`config.mk`:
```
export PLATFORM = asap7
export DESIGN_NAME = key_debounce_array
export DESIGN_NICKNAME = d
export VERILOG_FILES = /design/src/rtl/key_pkg.sv /design/src/rtl/key_debounce_chan.sv /design/src/rtl/key_debounce_array.sv
export SDC_FILE = /design/constraint.sdc
export NUM_CORES = 1
export LEC_CHECK = 0
export BUFFER_PORTS_ARGS = -buffer_cell BUFx2_ASAP7_75t_R
export CAP_MARGIN = 20
export CORE_MARGIN = 1
export CORE_UTILIZATION = 42
export CORNER = TC
export DETAILED_ROUTE_END_ITERATION = 12
export SYNTH_ARGS = -nofsm -noshare
export SYNTH_HDL_FRONTEND = slang
export SYNTH_SLANG_ARGS = --single-unit
export TNS_END_PERCENT = 30
```
`constraint.sdc`:
```
# times in ps, capacitances in fF
create_clock -name CLK -period 847 [get_ports CLK]
set_clock_uncertainty 5 [all_clocks]
set_input_delay 169.4 -clock CLK [delete_from_list [all_inputs] [get_ports CLK]]
set_output_delay 169.4 -clock CLK [all_outputs]
set_load 1 [all_outputs]
```
`src/rtl/key_pkg.sv`:
```
// key_pkg: shared debounce FSM state encoding and ms-to-cycles helper
package key_pkg;
  localparam logic [1:0] ST_IDLE   = 2'd0;
  localparam logic [1:0] ST_P_WAIT = 2'd1;
  localparam logic [1:0] ST_HELD   = 2'd2;
  localparam logic [1:0] ST_R_WAIT = 2'd3;
  typedef enum logic [1:0] {
    IDLE   = ST_IDLE,
    P_WAIT = ST_P_WAIT,
    HELD   = ST_HELD,
    R_WAIT = ST_R_WAIT
  } key_state_e;
  function automatic int ms_to_cycles(input int clk_hz, input int ms);
    return (clk_hz / 1000) * ms;
  endfunction
endpackage

```
`src/rtl/key_debounce_chan.sv`:
```
// key_debounce_chan: one key channel - 2-flop sync, debounce FSM, press/release pulses, toggle
// Ports: clk, rst_n (async active-low); key_i (raw, 1 = pressed);
//        pressed, press_p, release_p, toggle, long_p (all registered).
// Long-press timer only built with `define KEY_LONG_PRESS_EN; otherwise long_p is 0.
module key_debounce_chan
  import key_pkg::*;
#(
  parameter int DB_CYCLES   = 4,
`ifdef KEY_LONG_PRESS_EN
  parameter int LONG_CYCLES = 10,
`endif
  parameter bit TOGGLE_INIT = 1'b0
) (
  input  logic clk,
  input  logic rst_n,
  input  logic key_i,
  output logic pressed,
  output logic press_p,
  output logic release_p,
  output logic toggle,
  output logic long_p
);
  localparam int CW = $clog2(DB_CYCLES + 1);
  localparam logic [CW-1:0] DB_LAST = CW'(DB_CYCLES - 1);
  key_state_e state_q, state_d;
  logic [CW-1:0] cnt_q, cnt_d, cnt_inc;
  logic [1:0] sync_q, sync_d;
  logic s;
  logic pressed_q, pressed_d, press_p_q, press_p_d, release_p_q, release_p_d, toggle_q, toggle_d;
  assign s = sync_q[1];
  assign cnt_inc = &cnt_q ? cnt_q : cnt_q + CW'(1);
  always_comb begin
    sync_d = {sync_q[0], key_i};
    state_d = state_q;
    cnt_d = cnt_inc;
    case (state_q)
      IDLE: begin
        cnt_d = '0;
        state_d = s ? P_WAIT : IDLE;
      end
      P_WAIT: if (!s || cnt_q == DB_LAST) begin
        state_d = s ? HELD : IDLE;
        cnt_d = '0;
      end
      HELD: if (!s) begin
        state_d = R_WAIT;
        cnt_d = '0;
      end
      R_WAIT: if (s) state_d = HELD;
        else if (cnt_q == DB_LAST) begin
          state_d = IDLE;
          cnt_d = '0;
        end
      default: state_d = IDLE;
    endcase
    pressed_d = state_d == HELD || state_d == R_WAIT;
    press_p_d = state_q == P_WAIT && state_d == HELD;
    release_p_d = state_q == R_WAIT && state_d == IDLE;
    toggle_d = toggle_q ^ press_p_d;
  end
  always_ff @(posedge clk or negedge rst_n) begin
    if (!rst_n) begin
      state_q <= IDLE;
      cnt_q <= '0;
      sync_q <= '0;
      pressed_q <= 1'b0;
      press_p_q <= 1'b0;
      release_p_q <= 1'b0;
      toggle_q <= TOGGLE_INIT;
    end else begin
      state_q <= state_d;
      cnt_q <= cnt_d;
      sync_q <= sync_d;
      pressed_q <= pressed_d;
      press_p_q <= press_p_d;
      release_p_q <= release_p_d;
      toggle_q <= toggle_d;
    end
  end
  assign pressed = pressed_q;
  assign press_p = press_p_q;
  assign release_p = release_p_q;
  assign toggle = toggle_q;
`ifdef KEY_LONG_PRESS_EN
  localparam int LW = $clog2(LONG_CYCLES + 1);
  localparam logic [LW-1:0] LONG_LAST = LW'(LONG_CYCLES - 1);
  logic [LW-1:0] lcnt_q, lcnt_d;
  logic long_p_q, long_p_d;
  // Timer restarts on each new press, advances only while staying in HELD and
  // freezes through an R_WAIT bounce; saturating at LONG_LAST gives one pulse per hold.
  always_comb begin
    lcnt_d = state_q == P_WAIT ? '0 :
             (state_q == HELD && state_d == HELD && lcnt_q != LONG_LAST) ? lcnt_q + LW'(1) : lcnt_q;
    long_p_d = lcnt_q != LONG_LAST && lcnt_d == LONG_LAST;
  end
  always_ff @(posedge clk or negedge rst_n) begin
    if (!rst_n) begin
      lcnt_q <= '0;
      long_p_q <= 1'b0;
    end else begin
      lcnt_q <= lcnt_d;
      long_p_q <= long_p_d;
    end
  end
  assign long_p = long_p_q;
`else
  assign long_p = 1'b0;
`endif
endmodule

```
`src/rtl/key_debounce_array.sv`:
```
// key_debounce_array: NUM_KEYS independent debounced key channels with pulses and toggles
// Ports: CLK; nCLR (async active-low reset); KEY[NUM_KEYS] raw keys;
//        PRESSED, PRESS_P, RELEASE_P, TOGGLE, LONG_P [NUM_KEYS] registered outputs.
// Optional `define KEY_LONG_PRESS_EN enables LONG_P; without it LONG_P is tied 0.
module key_debounce_array
  import key_pkg::*;
#(
  parameter int NUM_KEYS    = 4,
  parameter int CLK_HZ      = 50000000,
  parameter int DEBOUNCE_MS = 20,
  parameter bit KEY_ACT_LOW = 1'b1,
  parameter bit TOGGLE_INIT = 1'b0,
  parameter int LONG_MS     = 1000
) (
  input  logic                CLK,
  input  logic                nCLR,
  input  logic [NUM_KEYS-1:0] KEY,
  output logic [NUM_KEYS-1:0] PRESSED,
  output logic [NUM_KEYS-1:0] PRESS_P,
  output logic [NUM_KEYS-1:0] RELEASE_P,
  output logic [NUM_KEYS-1:0] TOGGLE,
  output logic [NUM_KEYS-1:0] LONG_P
);
  localparam int DB_CYCLES = ms_to_cycles(CLK_HZ, DEBOUNCE_MS);
`ifdef KEY_LONG_PRESS_EN
  localparam int LONG_CYCLES = ms_to_cycles(CLK_HZ, LONG_MS);
`endif
  if (NUM_KEYS < 1 || NUM_KEYS > 16 || DB_CYCLES < 1 || LONG_MS < 1) begin : g_bad_cfg
    $error("key_debounce_array: unsupported parameter set");
  end
  // Normalise polarity before the synchronisers so reset level 0 always means released.
  logic [NUM_KEYS-1:0] key_n;
  assign key_n = KEY_ACT_LOW ? ~KEY : KEY;
  for (genvar k = 0; k < NUM_KEYS; k++) begin : g_chan
    key_debounce_chan #(
      .DB_CYCLES(DB_CYCLES),
`ifdef KEY_LONG_PRESS_EN
      .LONG_CYCLES(LONG_CYCLES),
`endif
      .TOGGLE_INIT(TOGGLE_INIT)
    ) u_chan (
      .clk(CLK),
      .rst_n(nCLR),
      .key_i(key_n[k]),
      .pressed(PRESSED[k]),
      .press_p(PRESS_P[k]),
      .release_p(RELEASE_P[k]),
      .toggle(TOGGLE[k]),
      .long_p(LONG_P[k])
    );
  end
endmodule
```
==> impl_metrics.yaml, run 1 <==
final_layout:
  final_layout_size_suffix_gt1_share_pct: 21.71
  n_antenna_cell: 0
  final_util_pct: 46.86
  net_count_of_the_finished_layout: 657
  syn2layout_area_growth_pct: 9.442
floorplanning:
  boundaryPins: 26
  fp-row-count: 51
  starting_utilization_of_the_core_area_pct: 42.82
  die_w_um: 16.01
  die_h_um: 16.01
  die_area_um2: 256.4
  area_of_the_core_region_um2: 192.6
synthesis:
  yosysUniqueCellTypes: 29
  synth-adder-area-share_pct: 0.3182
  synth-simple-area-share_pct: 25.27
  synth_cells: 549
  synthesis.area_um2: 82.46
  synth.ff_latch_count: 108
  synth.yosys.seq_area_share_pct: 49.65
  yosys.area_share.xor_xnor_pct: 4.279
  synth_comb_area_leader: "simple AND/OR/NAND/NOR gates"
  synth_warn: 1
  synthesis.area_per_instance_um2: 0.1502
  complex_gate_fraction_of_the_synthesized_area_pct: 13.51
placed_design:
  numPortBuffers: 21
  dpl.hpwl_um: 862.5
  routabilityCongestion: 0.5504
  worst_setup_slack_before_clock_tree_synthesis_ps: 450.5
sta:
  tightestPinTransition_ps: 186.4
  final-setup-viol-count: 0
  grt_setup_unrepaired: "no"
  setup_tns_ps: 0
  final.setup.worst_slack_ps: 445.7
  fmax_ghz: 2.492
  share_of_the_clock_period_used_by_the_worst_path_pct: 47.38
  finalHoldViolations: 0
  timing.final.crit_period_ps: 401.3
  drv_slew: 0
  relSlewSlack_pct: 41.75
clocking:
  post_cts_resized: 0
  cts_tree: "done"
  cts_hold_buffers: 0
  ctsRootBufferMaster: "BUFx4"
  cts_inserted_buffers: 9
  clock-sinks: 108
  post-cts-setup-buffer-count: 0
  cts-htree-levels: 3
  clkSlewWorstSetupHoldPaths_ps: 29
  clock_path_buffers: 2
  clkLatencyLatePin_ps: 67
power:
  comb_power_share_pct: 6.6
  clock_power_share_pct: 43.8
  powerDensity_nw_per_um2: 1978
  switchingPower_w: 0.00005729
  power.sequential.fraction_pct: 49.6
  ir_worst_vdd_uv: 1069
  leakage_nw: 59.30
  internal-power_w: 0.0001211
  switching_share_pct: 32.10
critical_path:
  timing.critical_path.from_type: "register"
  timing.critical_path.required_ps: 892
  worst_setup_slack_for_register_to_register_paths_ps: 446
  critPathMaxFanout: 22
  timing.critical_path.slowest_cell_delay_ps: 88
  critPathSlowestCell: "NOR3x1"
  worst_setup_end_kind: "register"
  kind_of_critical_path: "reg -> reg"
  crit_path_cell_trace: "OR5x1 > OR4x1 > NOR3x1 > OR2x2 > OA211x2"
  critical_path_arrival_ps: 446
route:
  m4WireLength_um: 69
  detailedRoute.firstIterationViolations: 146
  route.detailed.wl_per_inst_um: 1.689
  drt_pre_antenna_iters: 3
  dr_wl_m3_um: 664
  detail_route.vias_per_cell: 6.776
  route.antenna.remaining_nets: 0
  detailroute.via_count: 5123
  wirelength_um: 1277
  remaining_drc_errors: 0
  route.layer.m2.wl_um: 521
global_routing:
  grt_pass1_vias: 4802
  grt_overflow: 0
  globalRouteTotalUtil_pct: 6.177
  grt_first_pass_wirelength_um: 2175
  grt_max_degree: 63
job:
  timing.max_cap.violations: 0
min_path:
  timing.hold.worst.class: "reg -> reg"
outcome:
  outcome: "finished clean"
## cells in the final DEF (no fill, tap or decap)
cell	count
AND2x2	16
AND3x1	35
AND4x1	2
AO21x1	5
AOI211x1	1
AOI21x1	6
BUFx10	2
BUFx2	22
BUFx3	2
BUFx4	9
DFFASRHQNx1	108
INVx1	57
INVx3	1
MAJx2	2
NAND2x1	37
NAND3x1	1
NOR2x1	16
NOR3x1	9
OA211x2	27
OA21x2	20
OA31x2	2
OAI21x1	36
OR2x2	16
OR3x1	43
OR4x1	33
OR4x2	1
OR5x1	11
TIEHIx1	108
TIELOx1	4
XNOR2x2	10
XOR2x2	12
## cell families (layout without fill, tap and decap cells)
kind of cell / Yosys count / in the layout
simple gates: 220 / 220
flops: 108 / 108
buf+inv: 98 / 93
compound gates: 97 / 97
xor+xnor: 22 / 22
fa+ha+maj: 2 / 2
other cells: 2 / 112
## area by class of cell
cell class | count | area (µm²)
tap | 102 | 2.974
sequential | 108 | 40.94
tie | 112 | 4.899
clock inverter | 1 | 0.07290
inverter | 57 | 2.493
multi-input combinational | 341 | 35.76
fill | 994 | 102.3
clock buffer | 13 | 1.473
timing repair buffer | 22 | 1.633
## synth_stat cells
master       count  area share [%]
AND3x1          35             3.7
NOR2x1          16             1.7
NOR3x1           9             1.8
OR3x1           43             4.6
AND4x1           2            0.25
TIELOx1          1           0.053
NAND3x1          1            0.19
DFFASRHQNx1    108              50
OR2x2           16             1.7
BUFx3            3            0.32
XOR2x2          12             2.3
AOI211x1         1            0.21
BUFx6f           2            0.35
XNOR2x2         10             1.9
INVx1           57             3.0
TIEHIx1          1           0.053
OAI21x1         36             5.1
OR4x2            1            0.14
OA21x2          20             2.5
OA31x2           2            0.53
BUFx2           36             3.2
OA211x2         27             3.8
NAND2x1         37             3.9
AO21x1           5            0.53
OR5x1           11             1.6
MAJx2            2            0.32
AOI21x1          6            0.85
OR4x1           33             4.1
AND2x2          16             1.7
## power groups by stage
stage / clock [W] / combinational, W / sequential [W]
final: 0.0000782 / 0.0000118 / 0.0000886
after global routing: 0.0000840 / 0.0000128 / 0.0000886
after CTS: 0.0000802 / 0.0000117 / 0.0000886
after detailed placement: 0 / 0.0000117 / 0.0000916
after global placement: 0 / 0.0000116 / 0.0000915
after floorplan: 0 / 0.00000856 / 0.0000914
## path summary, 6_finish.rpt
kind                                                      start                                   end  cells after the start
max                         g_chan[3].u_chan.cnt_q[0]$_DFF_PN0_  g_chan[3].u_chan.cnt_q[16]$_DFF_PN0_                      5
min                        g_chan[3].u_chan.sync_q[0]$_DFF_PN0_  g_chan[3].u_chan.sync_q[1]$_DFF_PN0_                      1
max reg2reg                 g_chan[3].u_chan.cnt_q[0]$_DFF_PN0_  g_chan[3].u_chan.cnt_q[16]$_DFF_PN0_                      5
min reg2reg                g_chan[3].u_chan.sync_q[0]$_DFF_PN0_  g_chan[3].u_chan.sync_q[1]$_DFF_PN0_                      1
max in group asynchronous                                  nCLR  g_chan[1].u_chan.cnt_q[12]$_DFF_PN0_                      2
min in group asynchronous                                  nCLR    g_chan[2].u_chan.press_p$_DFF_PN0_                      1
## per-layer routing
| metal | track usage, % | vias up | share of wire [%] |
|---|---|---|---|
| M6 | 0 | 0 | 0 |
| M2 | 14.00 | 2952 | 41 |
| M5 | 1.585 | 0 | 1.7 |
| M3 | 12.74 | 188 | 52 |
| M4 | 1.784 | 21 | 5.4 |
| M7 | 0 | - | 0 |
| M1 | - | 1962 | - |
## worst max-delay path: cells and delay by family (launching register included)
family          cells  cell delay (ps)
flops               1               83
compound gates      1               26
simple gates        4              268
## flip-flops by register name (all words and copies together), names as in the netlist
register,cells
g_chan.u_chan.release_p,4
g_chan.u_chan.press_p,4
g_chan.u_chan.toggle,4
g_chan.u_chan.cnt_q,80
g_chan.u_chan.sync_q,8
g_chan.u_chan.pressed,4
g_chan.u_chan.state_q,4
## per-stage QoR
step	total power (W)	hold WS [ps]	cell area, µm²	instances
5_1_grt	0.0001854	38.69	90.25	756
3_5_place_dp	0.0001032	42.76	88.70	742
2_1_floorplan	0.00009991	41.63	87.28	659
6_report	0.0001785	36.59	90.25	756
3_3_place_gp	0.0001031	41.70	88.70	742
4_1_cts	0.0001805	38.56	90.25	756
Note: power is estimated with default switching activity, not from simulation.
==> inputs of run 2 (changes only) <==
- ABC_AREA: default -> 1
- clock period: 847 -> 380 ps (I/O delays scaled with it)
==> run 2 against run 1 <==
  * Count of clock-buffer cells in the layout down 1
  * Final cell count up 26%
  * Sequential power up 120%
  * Worst setup slack worse by 390 ps
  * Global-route usage up 0.26 points
  * First-iteration DRC count down 52%
  * Worst hold slack worse by 29 ps
  * Utilization about the same
  * Non-clock buffer count up 12
  * Register-to-register slack worse by 390 ps
  * Largest cell class is now multi-input combinational cells
==> impl_metrics.yaml, run 2 <==
synthesis:
  synth_warn: 1
  synthesis.area_um2: 97.34
  synth.ff_latch_count: 108
  synth_top_cells_by_area: "DFFASRHQNx1 (42%), NAND2x1 (11%), NOR2x1 (10%), AOI21x1 (5.9%), INVx1 (4.6%)"
  yosysUniqueCellTypes: 33
  ys.flop_type: "DFFASRHQNx1"
  synth.yosys.seq_area_share_pct: 42.06
  synth_cells: 712
  synth_top_area_cell: "DFFASRHQNx1"
  synth_async_sr_flop_share_pct: 100.0
  synth.top_cells.by_count: "NAND2x1 (118), NOR2x1 (112), DFFASRHQNx1 (108)"
  synthesis.area_per_instance_um2: 0.1367
  synth.most_common_cell: "NAND2x1"
  synth_top_cell_area_share_pct: 42.06
power:
  leakage_nw: 68.48
  ir_worst_vdd_uv: 1510
  switching_share_pct: 34.52
  power.sequential.fraction_pct: 46.1
  clock_power_share_pct: 45.4
  comb_power_share_pct: 8.5
  internal-power_w: 0.0002788
  powerDensity_nw_per_um2: 3960
  finalPower_w: 0.0004259
  switchingPower_w: 0.0001470
route:
  detailroute.via_count: 5866
  wirelength_um: 1519
  drt_pre_antenna_iters: 3
  remaining_drc_errors: 0
  dr_wl_m3_um: 790
  route.detailed.wl_per_inst_um: 1.591
  detail_route.vias_per_cell: 6.142
  route.layer.m2.wl_um: 628
  route.antenna.remaining_nets: 0
  detailedRoute.firstIterationViolations: 70
  m4WireLength_um: 74
final_layout:
  n_antenna_cell: 0
  layout.cells.most_common: "NAND2x1"
  final_cell_mix: "NAND2x1 (118), NOR2x1 (112), DFFASRHQNx1 (108), TIEHIx1 (108), INVx1 (103)"
  instances_no_fill: 955
  syn2layout_area_growth_pct: 10.50
  largestRegisters: "g_chan.u_chan.cnt_q x80, g_chan.u_chan.sync_q x8"
  net_count_of_the_finished_layout: 844
  top_register: "g_chan.u_chan.cnt_q"
  largest_reg_flops: 80
  final_layout_size_suffix_gt1_share_pct: 16.13
clocking:
  post_cts_resized: 0
  cts_hold_buffers: 1
  ctsRootBufferMaster: "BUFx4"
  cts_inserted_buffers: 9
  clock_path_buffers: 2
  post-cts-setup-buffer-count: 0
  clock-sinks: 108
  cts_tree: "done"
  clkSlewWorstSetupHoldPaths_ps: 32
  clkLatencyLatePin_ps: 68
  cts-htree-levels: 3
sta:
  tightestPinTransition_ps: 122.3
  fmax_ghz: 3.087
  setup_tns_ps: 0
  relSlewSlack_pct: 61.80
  grt_setup_unrepaired: "no"
  timing.final.crit_period_ps: 323.9
  hold-worst-slack_ps: 7.652
  final-setup-viol-count: 0
  finalHoldViolations: 0
  drv_slew: 0
  share_of_the_clock_period_used_by_the_worst_path_pct: 85.25
  final.setup.worst_slack_ps: 56.05
global_routing:
  grt_max_degree: 36
  globalRouteTotalUtil_pct: 6.435
  grt_first_pass_wirelength_um: 2579
  grt_pass1_vias: 5657
  grt_overflow: 0
floorplanning:
  area_of_the_core_region_um2: 229.4
  starting_utilization_of_the_core_area_pct: 42.42
  die_h_um: 17.22
  fp-row-count: 56
  die_w_um: 17.22
  boundaryPins: 26
  die_area_um2: 296.6
critical_path:
  critical_path_arrival_ps: 368
  worst_setup_path_startpoint: "g_chan[2].u_chan.cnt_q[0]$_DFF_PN0_"
  worst_r2r_start: "g_chan[2].u_chan.cnt_q[0]$_DFF_PN0_"
  ff2ff_path_depth: 8
  critPathMaxFanout: 7
  timing.critical_path.required_ps: 424
  kind_of_critical_path: "reg -> reg"
  timing.critical_path.from_type: "register"
  worst_setup_slack_for_register_to_register_paths_ps: 56
  worst_setup_end_kind: "register"
outcome:
  outcome: "finished clean"
placed_design:
  routabilityCongestion: 0.5623
  numPlacedInstances: 936
  worst_setup_slack_before_clock_tree_synthesis_ps: 56.25
  numPortBuffers: 21
  dpl.hpwl_um: 1144
job:
  timing.max_cap.violations: 0
min_path:
  min_delay_path_depth: 2
  hp-start: "KEY[2]"
  timing.hold.worst.class: "in -> reg"
run 2: cell count changes after synthesis, sizes merged, moves of 27 or more:
cell / previous run / this run
AOI21: 6 / 49
OA211: 27 / 0
NAND2: 37 / 123
NOR2: 16 / 118
INV: 57 / 111
OR4: 34 / 0
OR3: 43 / 3
run 2: cell families (layout without fill, tap and decap cells):
group,count (synthesis),after routing,synth area share (%)
simple gates,343,343,35.23
compound gates,103,103,12.37
flops,108,108,42.06
xor+xnor,16,16,2.636
buf+inv,140,161,7.609
other cells,2,112,0.08987
run 2: worst max-delay path, cell delays in order, from the launching register on:
cell and delay (ps):
DFFASRHQNx1 81, NOR2x2 27, NAND2x2 22, NOR2x1 26, NAND3x1 44, BUFx3 40, NAND2x1 18, OR2x2 27
AOI21x1 11
run 2: per-stage QoR:
step | util [%] | instance area (µm²)
floorplan | - | 102.1
global placement | 45.98 | 105.5
detailed placement | 45.98 | 105.5
CTS | 46.82 | 107.4
global route | 46.88 | 107.6
finish | 46.88 | 107.6
run 2: path summary, 6_finish.rpt:
check,endpoint
setup / recovery,g_chan[2].u_chan.cnt_q[7]$_DFF_PN0_
hold / removal,g_chan[2].u_chan.sync_q[0]$_DFF_PN0_
setup reg to reg,g_chan[2].u_chan.cnt_q[7]$_DFF_PN0_
hold reg to reg,g_chan[2].u_chan.sync_q[1]$_DFF_PN0_
max in group asynchronous,g_chan[2].u_chan.cnt_q[3]$_DFF_PN0_
min in group asynchronous,g_chan[2].u_chan.cnt_q[12]$_DFF_PN0_
run 2: layout make-up:
cell class,count,area (µm²)
multi-input combinational,462,48.90
timing repair buffer,34,2.697
tap,112,3.266
inverter,111,5.016
clock buffer,12,1.473
tie,112,4.899
fill,1211,121.9
sequential,108,40.94
clock inverter,4,0.3645
run 2: layer usage:
metal | share of wire, % | up-vias | track usage, %
M1 | - | 2316 | -
M2 | 41 | 3328 | 15.08
M3 | 52 | 189 | 13.41
M4 | 4.9 | 33 | 1.373
M5 | 1.7 | 0 | 1.488
M6 | 0 | 0 | 0
M7 | 0 | - | 0
run 2: power groups by stage:
stage / Sequential [W] / Clock, W / Combinational (W)
2_1_floorplan: 0.000203 / 0 / 0.0000262
5_1_grt: 0.000197 / 0.000207 / 0.0000390
3_3_place_gp: 0.000203 / 0 / 0.0000354
4_1_cts: 0.000196 / 0.000199 / 0.0000359
6_report: 0.000196 / 0.000193 / 0.0000362
3_5_place_dp: 0.000203 / 0 / 0.0000357
